**src/rtl/cu_pkg.sv**
```systemverilog
// Shared types and constants for the multicycle accumulator control unit.
// State list includes HALT, which is only reachable when CU_HALT_EN is defined.
package cu_pkg;

    typedef enum logic [3:0] {
        IDLE     = 4'd0,
        FETCH    = 4'd1,
        DECODE   = 4'd2,
        EXEC_R   = 4'd3,
        EXEC_I   = 4'd4,
        WB_ALU   = 4'd5,
        MEM_ADDR = 4'd6,
        MEM_RD   = 4'd7,
        WB_MEM   = 4'd8,
        MEM_WR   = 4'd9,
        BR_CMP   = 4'd10,
        BR_TAKE  = 4'd11,
        JUMP     = 4'd12,
        HALT     = 4'd13
    } state_t;

    localparam logic [3:0] OP_R    = 4'd0;
    localparam logic [3:0] OP_ADDI = 4'd1;
    localparam logic [3:0] OP_LW   = 4'd2;
    localparam logic [3:0] OP_SW   = 4'd3;
    localparam logic [3:0] OP_BEQZ = 4'd4;
    localparam logic [3:0] OP_J    = 4'd5;
    localparam logic [3:0] OP_HALT = 4'd15;

    localparam logic ALU_ADD = 1'b0;
    localparam logic ALU_SUB = 1'b1;

endpackage

```
**src/rtl/cu_output_decoder.sv**
```systemverilog
// Moore output map: datapath strobes and selects from the current state,
// with Func[0] and toaccIn only consulted in EXEC_R and the write-back states.
module cu_output_decoder
    import cu_pkg::*;
(
    input  state_t state,
    input  logic   func0,
    input  logic   toacc_in,
    output logic   PCWrite,
    output logic   IorM,
    output logic   MemWrite,
    output logic   IRWrite,
    output logic   toacc,
    output logic   ItypeSel,
    output logic   Asel,
    output logic   Bsel,
    output logic   Awrite,
    output logic   Bwrite,
    output logic   RegWrite,
    output logic   IsZeroWrite,
    output logic   ALUCtrl,
    output logic   Jcontrol,
    output logic   ALUWrite
);

    // Per-state strobe decode; IDLE, HALT and illegal encodings leave everything low.
    always_comb begin
        PCWrite     = 1'b0;
        IorM        = 1'b0;
        MemWrite    = 1'b0;
        IRWrite     = 1'b0;
        toacc       = 1'b0;
        ItypeSel    = 1'b0;
        Asel        = 1'b0;
        Bsel        = 1'b0;
        Awrite      = 1'b0;
        Bwrite      = 1'b0;
        RegWrite    = 1'b0;
        IsZeroWrite = 1'b0;
        ALUCtrl     = ALU_ADD;
        Jcontrol    = 1'b0;
        ALUWrite    = 1'b0;
        case (state)
            FETCH: begin
                IRWrite = 1'b1;
                PCWrite = 1'b1;
                Asel    = 1'b1;
                Bsel    = 1'b1;
            end
            DECODE: begin
                Awrite = 1'b1;
                Bwrite = 1'b1;
            end
            EXEC_R: begin
                ALUWrite = 1'b1;
                ALUCtrl  = func0 ? ALU_SUB : ALU_ADD;
            end
            EXEC_I, MEM_ADDR: begin
                ALUWrite = 1'b1;
                ItypeSel = 1'b1;
                Bsel     = 1'b1;
            end
            WB_ALU: begin
                RegWrite = 1'b1;
                toacc    = toacc_in;
            end
            MEM_RD: begin
                IorM = 1'b1;
            end
            WB_MEM: begin
                RegWrite = 1'b1;
                IorM     = 1'b1;
                toacc    = toacc_in;
            end
            MEM_WR: begin
                IorM     = 1'b1;
                MemWrite = 1'b1;
            end
            BR_CMP: begin
                IsZeroWrite = 1'b1;
                ALUCtrl     = ALU_SUB;
            end
            BR_TAKE: begin
                Jcontrol = 1'b1;
            end
            JUMP: begin
                Jcontrol = 1'b1;
                PCWrite  = 1'b1;
            end
            default: begin
            end
        endcase
    end

endmodule

```
**src/rtl/control_unit.sv**
```systemverilog
// Multicycle Moore control FSM for the 16-bit accumulator datapath.
// Optional CU_HALT_EN: opcode 0xF enters HALT until Reset; otherwise 0xF is a NOP.
module control_unit
    import cu_pkg::*;
(
    input  logic       CLK,
    input  logic       Reset,
    input  logic [3:0] Opcode,
    input  logic [3:0] Func,
    input  logic       toaccIn,
    output logic       PCWrite,
    output logic       IorM,
    output logic       MemWrite,
    output logic       IRWrite,
    output logic       toacc,
    output logic       ItypeSel,
    output logic       Asel,
    output logic       Bsel,
    output logic       Awrite,
    output logic       Bwrite,
    output logic       RegWrite,
    output logic       IsZeroWrite,
    output logic       ALUCtrl,
    output logic       Jcontrol,
    output logic       ALUWrite
);

    state_t state_r;
    state_t next_state_s;
    logic   func_unused_s;

    assign func_unused_s = ^Func[3:1];

    // State register with synchronous reset into IDLE.
    always_ff @(posedge CLK) begin
        if (Reset) begin
            state_r <= IDLE;
        end else begin
            state_r <= next_state_s;
        end
    end

    // Next-state logic; anything not recognised falls back to IDLE.
    always_comb begin
        next_state_s = IDLE;
        case (state_r)
            IDLE:   next_state_s = FETCH;
            FETCH:  next_state_s = DECODE;
            DECODE: begin
                case (Opcode)
                    OP_R:    next_state_s = EXEC_R;
                    OP_ADDI: next_state_s = EXEC_I;
                    OP_LW,
                    OP_SW:   next_state_s = MEM_ADDR;
                    OP_BEQZ: next_state_s = BR_CMP;
                    OP_J:    next_state_s = JUMP;
`ifdef CU_HALT_EN
                    OP_HALT: next_state_s = HALT;
`endif
                    default: next_state_s = FETCH;
                endcase
            end
            EXEC_R, EXEC_I: next_state_s = WB_ALU;
            MEM_ADDR: begin
                if (Opcode == OP_LW) begin
                    next_state_s = MEM_RD;
                end else begin
                    next_state_s = MEM_WR;
                end
            end
            MEM_RD:  next_state_s = WB_MEM;
            BR_CMP:  next_state_s = BR_TAKE;
            WB_ALU, WB_MEM, MEM_WR, BR_TAKE, JUMP: next_state_s = FETCH;
`ifdef CU_HALT_EN
            HALT:    next_state_s = HALT;
`endif
            default: next_state_s = IDLE;
        endcase
    end

    cu_output_decoder u_output_decoder (
        .state       (state_r),
        .func0       (Func[0]),
        .toacc_in    (toaccIn),
        .PCWrite     (PCWrite),
        .IorM        (IorM),
        .MemWrite    (MemWrite),
        .IRWrite     (IRWrite),
        .toacc       (toacc),
        .ItypeSel    (ItypeSel),
        .Asel        (Asel),
        .Bsel        (Bsel),
        .Awrite      (Awrite),
        .Bwrite      (Bwrite),
        .RegWrite    (RegWrite),
        .IsZeroWrite (IsZeroWrite),
        .ALUCtrl     (ALUCtrl),
        .Jcontrol    (Jcontrol),
        .ALUWrite    (ALUWrite)
    );

endmodule

```
**config.mk**
```make
export PLATFORM = asap7
export DESIGN_NAME = control_unit
export DESIGN_NICKNAME = d
export VERILOG_FILES = /design/src/rtl/cu_pkg.sv /design/src/rtl/cu_output_decoder.sv /design/src/rtl/control_unit.sv
export SDC_FILE = /design/constraint.sdc
export NUM_CORES = 1
export LEC_CHECK = 0
export ABC_AREA = 1
export BUFFER_PORTS_ARGS = -buffer_cell BUFx2_ASAP7_75t_R
export CAP_MARGIN = 15
export CORE_UTILIZATION = 40
export CORNER = TC
export CTS_CLUSTER_SIZE = 24
export DETAILED_ROUTE_END_ITERATION = 7
export PLACE_DENSITY = 0.66
export SETUP_SLACK_MARGIN = 40.0
export SYNTH_ARGS = -nofsm -noshare
export SYNTH_HDL_FRONTEND = slang
export SYNTH_SLANG_ARGS = --single-unit
export TNS_END_PERCENT = 5
```
**constraint.sdc**
```tcl
# times in ps, capacitances in fF
create_clock -name CLK -period 240 [get_ports CLK]
set_input_delay 12 -clock CLK [delete_from_list [all_inputs] [get_ports CLK]]
set_output_delay 12 -clock CLK [all_outputs]
set_load 10 [all_outputs]
```
==> results of run 1 <==
final cells by class:
class | count | area, sq um
Fill cell | 114 | 7.06
Tap cell | 32 | 0.933
Timing Repair Buffer | 37 | 3.34
Inverter | 9 | 0.510
Sequential cell | 4 | 1.22
Multi-Input combinational cell | 56 | 6.31
Clock buffer | 3 | 0.219
worst paths after layout:
path,start,to,slack (ps)
worst min register to register,state_r[0],state_r[2],121
worst min-delay path,Reset,state_r[2],9
worst max-delay path,state_r[1],ALUCtrl,7
worst max register to register,state_r[0],state_r[2],37
per-layer routing:
metal | track usage, % | up-vias | part of all wire (%)
M6 | 0 | 0 | 0
M4 | 1.78 | 13 | 10
M1 | - | 304 | -
M5 | 2.43 | 0 | 6.7
M3 | 9.73 | 30 | 48
M7 | 0 | - | 0
M2 | 8.52 | 336 | 35
cell families after synthesis:
| logic type | after synthesis | synth area share [%] |
|---|---|---|
| flops | 4 | 13.9 |
| simple gates | 40 | 53.6 |
| buf+inv | 13 | 11.3 |
| compound gates | 16 | 21.2 |
layout by cell type, fill, tap and decap left out, types with 2 or more instances in the layout:
| master | Yosys | final |
|---|---|---|
| BUFx2 | 2 | 18 |
| BUFx3 | 0 | 16 |
| NOR2x1 | 9 | 9 |
| DFFHQNx2 | 0 | 4 |
| NOR2x2 | 6 | 6 |
| AO22x1 | 2 | 2 |
| AO21x1 | 4 | 2 |
| AOI21x1 | 5 | 5 |
| AO21x2 | 2 | 4 |
| NAND2x1 | 12 | 12 |
| INVx1 | 4 | 4 |
| NAND2x2 | 3 | 3 |
| NAND3x1 | 3 | 3 |
| INVx2 | 3 | 3 |
| AND2x4 | 3 | 3 |
| BUFx6f | 2 | 5 |
power by group through the flow:
stage               combinational, mW  sequential [mW]  clock [mW]
global placement               0.0874           0.0318           0
floorplan                      0.0768           0.0300           0
detailed placement             0.0874           0.0318           0
CTS                             0.108           0.0308      0.0198
finish                          0.107           0.0307      0.0197
global route                    0.111           0.0310      0.0207
metrics by stage:
stage	hold slack (ps)	util (%)	cells	total power, mW
finish	8.65	64.0	141	0.158
global placement	45.8	53.7	123	0.119
CTS	9.30	64.0	141	0.159
floorplan	27.7	-	73	0.107
detailed placement	45.9	53.7	123	0.119
global route	11.3	64.0	141	0.163
timing repair:
action                     in CTS  in global routing
pin swaps                       4                  0
setup buffers                  15                  0
setup endpoints to repair      17                 18
resized for setup              16                  0
critical path: cells and delay by family, from the launching register on:
kind,cells,cell delay [ps]
buffers and inverters,2,59
AOI/OAI and AO/OA,1,34
DFF,1,73
and+or+nand+nor,1,20
==> impl_metrics.env, run 1 <==
export IMPL_fin_ws_ps=7.24
export IMPL_leakage_nw=13.8
export IMPL_wl_um=150
export IMPL_cts_root_buffer="BUFx2"
export IMPL_syn_area_sq_um=8.38
export IMPL_grt_first_pass_wirelength_um=263
export IMPL_dpl_hpwl_um=124
export IMPL_synth_fp_nets=84
export IMPL_setup_viol=0
export IMPL_max_stage_delay_ps=73
export IMPL_final_period_utilization_pct=97.0
export IMPL_synth_seq_cells=4
export IMPL_cap_viol_max_count=0
export IMPL_worst_setup_path_type="flop to output port"
export IMPL_crit_path_top_delay_cell="DFFHQNx2"
export IMPL_ys_seq_area_share_pct=13.9
export IMPL_gp_congestion=0.485
export IMPL_critPathArrivalTime_ps=221
export IMPL_yosysTopAreaCellShare_pct=13.9
export IMPL_end_kind="output port"
export IMPL_netlist_instances=73
export IMPL_final_setup_skew_ps=1.12
export IMPL_die_w_um=6.58
export IMPL_grt_pass1_vias=696
export IMPL_grt_usage_pct=4.62
export IMPL_grt_max_degree=9
export IMPL_internal_power_mw=0.0798
export IMPL_peakVddDrop_v=0.00481
export IMPL_outcome="completed"
export IMPL_slew_viol_final=0
export IMPL_hold_depth=3
export IMPL_finalSetupTns_ps=0
export IMPL_async_flop_share_pct=0
export IMPL_critPathLaunchType="flop"
export IMPL_cts_sinks=4
export IMPL_clkPwrFrac_pct=12.5
export IMPL_rsz0062_at_grt="true"
export IMPL_relSlewSlack_pct=82.9
export IMPL_dr_wl_m3_um=72
export IMPL_hold_violations=0
export IMPL_swShare_pct=49.5
export IMPL_vias=683
export IMPL_synth_commonest_cells="NAND2x1, NOR2x1, NOR2x2"
export IMPL_via_per_inst=4.84
export IMPL_regMostFlops="state_r"
export IMPL_fmax_mhz=4300
export IMPL_io_pins=26
export IMPL_ys_types=24
export IMPL_synth_most_common_cell="NAND2x1"
export IMPL_area_growth_pct=49.6
export IMPL_tritoncts="built"
export IMPL_coreArea_sq_um=19.6
export IMPL_drt_iter0_markers=9
export IMPL_drc=0
export IMPL_worstMarginPinSlew_ps=54.6
export IMPL_dpl_worst_slack_ps=18.7
export IMPL_stdcell_area_sq_um=12.5
export IMPL_cts_max_level=1
export IMPL_yosys_warnings=1
export IMPL_top_regs="state_r: 4 flops"
export IMPL_critPathMaxFanout=4
export IMPL_synth_area_leaders="DFFHQNx1, NAND2x1, NOR2x2"
export IMPL_p_seq_share_pct=19.5
export IMPL_postSynthAreaPerCell_sq_um=0.115
export IMPL_grt_overflow_total=0
export IMPL_critPathRequiredTime_ps=228
export IMPL_rr_worst_depth=7
export IMPL_combPwrFrac_pct=68.0
export IMPL_cp_cell_sequence="BUFx3, NOR2x2, AO32x1, BUFx4f"
export IMPL_placed_cell_area_sq_um=10.5
export IMPL_hold_class="input pin to flop"
export IMPL_wl_m4_um=15
export IMPL_yosysTopAreaCell="DFFHQNx1"
export IMPL_wl_m2_um=52
export IMPL_largest_reg_flops=4
export IMPL_first_pass_iters=2
export IMPL_ant_nets=0
export IMPL_p_per_area_mw_per_mm2=12600
export IMPL_drive_gt1_share_pct=63.3
export IMPL_dieArea_sq_um=43.3
export IMPL_fin_nets=122
export IMPL_detail_route_wl_per_cell_um=1.06
export IMPL_rows=16
export IMPL_initial_core_util_pct=42.8
export IMPL_power_switching_mw=0.0781
export IMPL_clock_path_buffers=2
export IMPL_synthFlopType="DFFHQNx1"
export IMPL_antennaDiodeCount=0
export IMPL_period_needed_ps=233
export IMPL_cts_hold_buf=0
export IMPL_clk_pin_slew_ps=9
export IMPL_io_buffers=22
export IMPL_die_y_um=6.58
export IMPL_clkLatencyLatePin_ps=34
export IMPL_numCtsBuffers=3
No activity file was read; power rests on OpenSTA's default activity.
==> run 2: changes to the inputs <==
- CAP_MARGIN: 15 -> not set
- CORE_UTILIZATION: 40 -> 48
- PLACE_DENSITY: 0.66 -> 0.77
- SKIP_LAST_GASP: not set -> 1
==> run 2 against run 1 <==
  * Fmax increased by 1.7%
  * Clock skew up 0.19 ps
  * Final cell count shrank 4.3%
  * First-iteration DRC count rose by 11%
  * Flip-flop and latch count stayed put
  * Via count up 0.59%
  * Register-to-register slack about the same
  * Count of clock-buffer cells in the layout unchanged
==> impl_metrics.env, run 2 (synthesis gave the netlist of run 1 again) <==
export IMPL_outcome="completed"
export IMPL_grt_max_degree=9
export IMPL_final_cell_mix="BUFx2, BUFx3, NAND2x1, NOR2x1"
export IMPL_rows=15
export IMPL_dpl_hpwl_um=123
export IMPL_coreArea_sq_um=16.6
export IMPL_regMostFlops="state_r"
export IMPL_tritoncts="built"
export IMPL_wl_m4_um=13
export IMPL_total_power_mw=0.157
export IMPL_wl_um=150
export IMPL_cts_root_buffer="BUFx2"
export IMPL_die_w_um=6.18
export IMPL_timing_rr_start="state_r[2]"
export IMPL_detail_route_wl_per_cell_um=1.11
export IMPL_rr_worst_depth=7
export IMPL_io_pins=26
export IMPL_p_per_area_mw_per_mm2=12800
export IMPL_vias=687
export IMPL_peakVddDrop_v=0.00296
export IMPL_reg2reg_to="state_r[1]"
export IMPL_largest_reg_flops=4
export IMPL_ant_nets=0
export IMPL_grt_usage_pct=5.49
export IMPL_dr_wl_m3_um=78
export IMPL_via_per_inst=5.09
export IMPL_period_needed_ps=229
export IMPL_top_regs="state_r: 4 flops"
export IMPL_drc=0
export IMPL_fin_nets=118
export IMPL_r2r_slack_ps=38
export IMPL_grt_pass1_vias=688
export IMPL_critPathMaxFanout=8
export IMPL_die_y_um=6.18
export IMPL_hold_class="input pin to flop"
export IMPL_dieArea_sq_um=38.2
export IMPL_critPathArrivalTime_ps=217
export IMPL_fmax_mhz=4370
export IMPL_hold_violations=0
export IMPL_finalSetupTns_ps=0
export IMPL_end_kind="output port"
export IMPL_leakage_nw=13.6
export IMPL_rsz0062_at_grt="true"
export IMPL_drt_iter0_markers=10
export IMPL_drive_gt1_share_pct=63.8
export IMPL_clock_path_buffers=2
export IMPL_grt_overflow_total=0
export IMPL_first_pass_iters=2
export IMPL_grt_first_pass_wirelength_um=262
export IMPL_clkLatencyLatePin_ps=34
export IMPL_numCtsBuffers=3
export IMPL_antennaDiodeCount=0
export IMPL_setup_viol=0
export IMPL_gp_congestion=0.492
export IMPL_final_setup_skew_ps=1.31
export IMPL_final_period_utilization_pct=95.4
export IMPL_stdcell_area_sq_um=12.3
export IMPL_slew_viol_final=0
export IMPL_placed_cell_area_sq_um=10.6
export IMPL_initial_core_util_pct=50.4
export IMPL_io_buffers=22
export IMPL_critPathRequiredTime_ps=228
export IMPL_cts_sinks=4
export IMPL_critPathLaunchType="flop"
export IMPL_clk_pin_slew_ps=10
export IMPL_crit_path_start="state_r[1]"
export IMPL_cts_max_level=1
export IMPL_cap_viol_max_count=0
export IMPL_critPathCapture="IorM"
export IMPL_worstMarginPinSlew_ps=53.5
export IMPL_relSlewSlack_pct=83.3
export IMPL_area_growth_pct=46.6
export IMPL_worst_setup_path_type="flop to output port"
export IMPL_wl_m2_um=44
export IMPL_final_common_cell="BUFx2"
[run 2: cell type report]
class	count	area, sq um
fill	105	4.33
multi-input combinational	56	6.34
inverter	9	0.510
clock buffer	3	0.219
timing repair buffer	33	3.12
tap	30	0.875
sequential	4	1.22
[run 2: through the flow]
step | worst slack, ps | cells | util [%] | hold WS [ps]
after global placement | 20.1 | 122 | 63.5 | 45.5
after CTS | 10.2 | 135 | 73.2 | 9.12
final | 11.1 | 135 | 73.9 | 8.60
after global routing | 6.44 | 135 | 73.9 | 10.9
after floorplan | 21.0 | 73 | - | 27.7
after detailed placement | 18.2 | 122 | 63.5 | 45.3
[run 2: worst min-delay path by stage]
stage,slack [ps],to,cells past startpoint,start
6_report,9,state_r[2],3,Reset
5_1_grt,11,state_r[3],3,Reset
4_1_cts,9,state_r[2],3,Reset
3_5_place_dp,45,state_r[0],3,Reset
3_3_place_gp,46,state_r[2],3,Reset
2_1_floorplan,28,state_r[0],3,Opcode[2]
[run 2: critical path: stages (launching register included)]
cell	delay (ps)
DFFHQNx2	73
BUFx6f	27
NOR2x2	22
AO22x2	33
BUFx4f	26
[run 2: timing repair]
item                       CTS  global route
setup buffers               10             0
gates resized for setup     23             5
cloned                       0             0
hold buffers                 0             0
pin swaps                    3             2
setup endpoints to repair   17            18
[run 2: per-layer routing]
| metal | part of all wire (%) | track usage, % | vias to the layer above |
|---|---|---|---|
| M1 | - | - | 296 |
| M2 | 29 | 9.55 | 334 |
| M3 | 52 | 12.5 | 41 |
| M4 | 8.7 | 1.41 | 16 |
| M5 | 8.7 | 3.12 | 0 |
| M6 | 0 | 0 | 0 |
| M7 | 0 | 0 | - |
[run 2: report_power, final]
part | total [mW] | switching, mW | internal [mW]
Sequential | 0.0305 | 0.00584 | 0.0247
Clock | 0.0202 | 0.00762 | 0.0126
Combinational | 0.107 | 0.0651 | 0.0416
==> run 3: changes to the inputs <==
- CORE_UTILIZATION: 48 -> 35
- PLACE_DENSITY: 0.77 -> 0.59
==> run 3 against run 2 <==
  * Global-route usage shrank 1.2 points
  * Routed wire length grew 3.3%
  * Non-clock buffer count is the same
  * Fmax shrank 2.7%
  * Utilization shrank 20 points
  * First-iteration DRC count shrank 40%
  * Die area grew 24%
  * Count of clock-buffer cells in the layout is the same
  * Sequential power grew 2%
  * Combinational power shrank 7%
  * Largest cell class unchanged
  * Largest power group unchanged
==> impl_metrics.env, run 3 (synthesis gave the netlist of run 1 again) <==
export IMPL_hold_violations=0
export IMPL_tritoncts="built"
export IMPL_drc=0
export IMPL_leakage_nw=12.6
export IMPL_grtUsagem4_pct=0.943
export IMPL_via_per_inst=4.93
export IMPL_numCtsBuffers=3
export IMPL_grt_first_pass_wirelength_um=270
export IMPL_coreArea_sq_um=22.3
export IMPL_busiest_layer="M3"
export IMPL_largest_reg_flops=4
export IMPL_crit_buf_inv=2
export IMPL_antennaDiodeCount=0
export IMPL_setup_viol=0
export IMPL_clock_path_buffers=2
export IMPL_dp_cells=125
export IMPL_dr_wl_m3_um=80
export IMPL_relSlewSlack_pct=83.3
export IMPL_critPathRequiredTime_ps=228
export IMPL_stdcell_count=139
export IMPL_total_power_mw=0.151
export IMPL_wl_m2_um=55
export IMPL_wl_um=155
export IMPL_critPathLaunchType="flop"
export IMPL_dieArea_sq_um=47.5
export IMPL_m3_usage_pct=8.97
export IMPL_clkLatencyLatePin_ps=34
export IMPL_worstMarginPinSlew_ps=53.5
export IMPL_grt_max_degree=9
export IMPL_rows=17
export IMPL_critPathArrivalTime_ps=223
export IMPL_crit_top_cell="BUFx3"
export IMPL_cts_root_buffer="BUFx2"
export IMPL_cts_hold_buf=0
export IMPL_path_delay_family="flip-flops"
export IMPL_final_setup_skew_ps=1.51
export IMPL_critPathMaxFanout=5
export IMPL_ant_nets=0
export IMPL_grt_pass1_vias=695
export IMPL_io_buffers=22
export IMPL_final_cell_mix="BUFx2, BUFx3, NAND2x1, NOR2x1, NOR2x2"
export IMPL_fmax_mhz=4250
export IMPL_cts_max_level=1
export IMPL_regMostFlops="state_r"
export IMPL_top_regs="state_r: 4 flops"
export IMPL_first_pass_iters=2
export IMPL_grt_overflow_total=0
export IMPL_rsz0062_at_grt="true"
export IMPL_hold_class="input pin to flop"
export IMPL_io_pins=26
export IMPL_cap_viol_max_count=0
export IMPL_die_y_um=6.89
export IMPL_drive_gt1_share_pct=61.9
export IMPL_vias=685
export IMPL_slew_viol_final=0
export IMPL_clk_pin_slew_ps=10
export IMPL_dpl_hpwl_um=128
export IMPL_use_m2_pct=8.37
export IMPL_outcome="completed"
export IMPL_cp_cell_sequence="BUFx3, NOR2x2, AO32x1, BUFx3"
export IMPL_die_w_um=6.89
export IMPL_gp_congestion=0.483
export IMPL_grt_usage_pct=4.32
export IMPL_crit_path_top_delay_cell="DFFHQNx2"
export IMPL_final_common_cell="BUFx2"
export IMPL_drt_iter0_markers=6
export IMPL_p_per_area_mw_per_mm2=12500
export IMPL_fin_nets=118
export IMPL_finalSetupTns_ps=0
export IMPL_area_growth_pct=43.7
export IMPL_final_period_utilization_pct=98.0
export IMPL_wl_m4_um=9
export IMPL_end_kind="output port"
export IMPL_max_stage_delay_ps=76
export IMPL_finish_utilization_pct=54.0
export IMPL_detail_route_wl_per_cell_um=1.12
export IMPL_cts_sinks=4
export IMPL_worst_setup_path_type="flop to output port"
export IMPL_initial_core_util_pct=37.6
export IMPL_period_needed_ps=235
export IMPL_peakVddDrop_v=0.00401
export IMPL_hold_slack_ps=9.57
==> run 3: cell types whose count changed in the layout (fill, tap and decap cells not counted) <==
cell,previous run,this run
BUFx2,15,20
BUFx6f,6,2
BUFx4f,2,1
AO22x2,3,1
AO22x1,0,2
==> run 3: cell type report <==
| type | count | area, sq um |
|---|---|---|
| fillers | 124 | 10.3 |
| multi-input cells | 56 | 6.31 |
| repair buffers | 33 | 2.78 |
| flip-flops and latches | 4 | 1.22 |
| well taps | 34 | 0.991 |
| inverters | 9 | 0.510 |
| clock buffers | 3 | 0.219 |
==> run 3: path summary, 6_finish.rpt <==
path              cells past startpoint  slack (ps)        from          to
setup reg to reg                      7          33  state_r[0]  state_r[1]
hold / removal                        3          10       Reset  state_r[3]
hold reg to reg                       5         118  state_r[1]  state_r[2]
setup / recovery                      4           5  state_r[1]     ALUCtrl
==> run 3: per-stage QoR <==
stage | area [sq um] | worst slack [ps]
2_1_floorplan | 8.43 | 21.0
3_3_place_gp | 10.6 | 18.2
3_5_place_dp | 10.6 | 17.9
4_1_cts | 12.0 | 3.98
5_1_grt | 12.0 | -0.369
6_report | 12.0 | 4.76
==> run 3: timing repair <==
item | CTS | global route
setup endpoints to repair | 18 | 19
pin swaps | 2 | 2
gates resized for setup | 12 | 0
setup buffers | 10 | 1
==> run 3: tightest hold or removal path, delay by kind of cell <==
| family | cells | cell delay [ps] |
|---|---|---|
| AO/OA/AOI/OAI | 2 | 29 |
| buffers and inverters | 1 | 13 |
==> run 3: routing by layer <==
| layer | vias up | share of wire, % |
|---|---|---|
| M3 | 31 | 52 |
| M1 | 296 | - |
| M2 | 345 | 35 |
| M4 | 13 | 5.8 |
| M5 | 0 | 5.8 |
| M7 | - | 0 |
| M6 | 0 | 0 |
==> run 3: power breakdown <==
part	switching, mW	internal, mW	total (mW)
logic	0.0633	0.0365	0.0998
registers	0.00639	0.0247	0.0311
clock network	0.00740	0.0125	0.0199
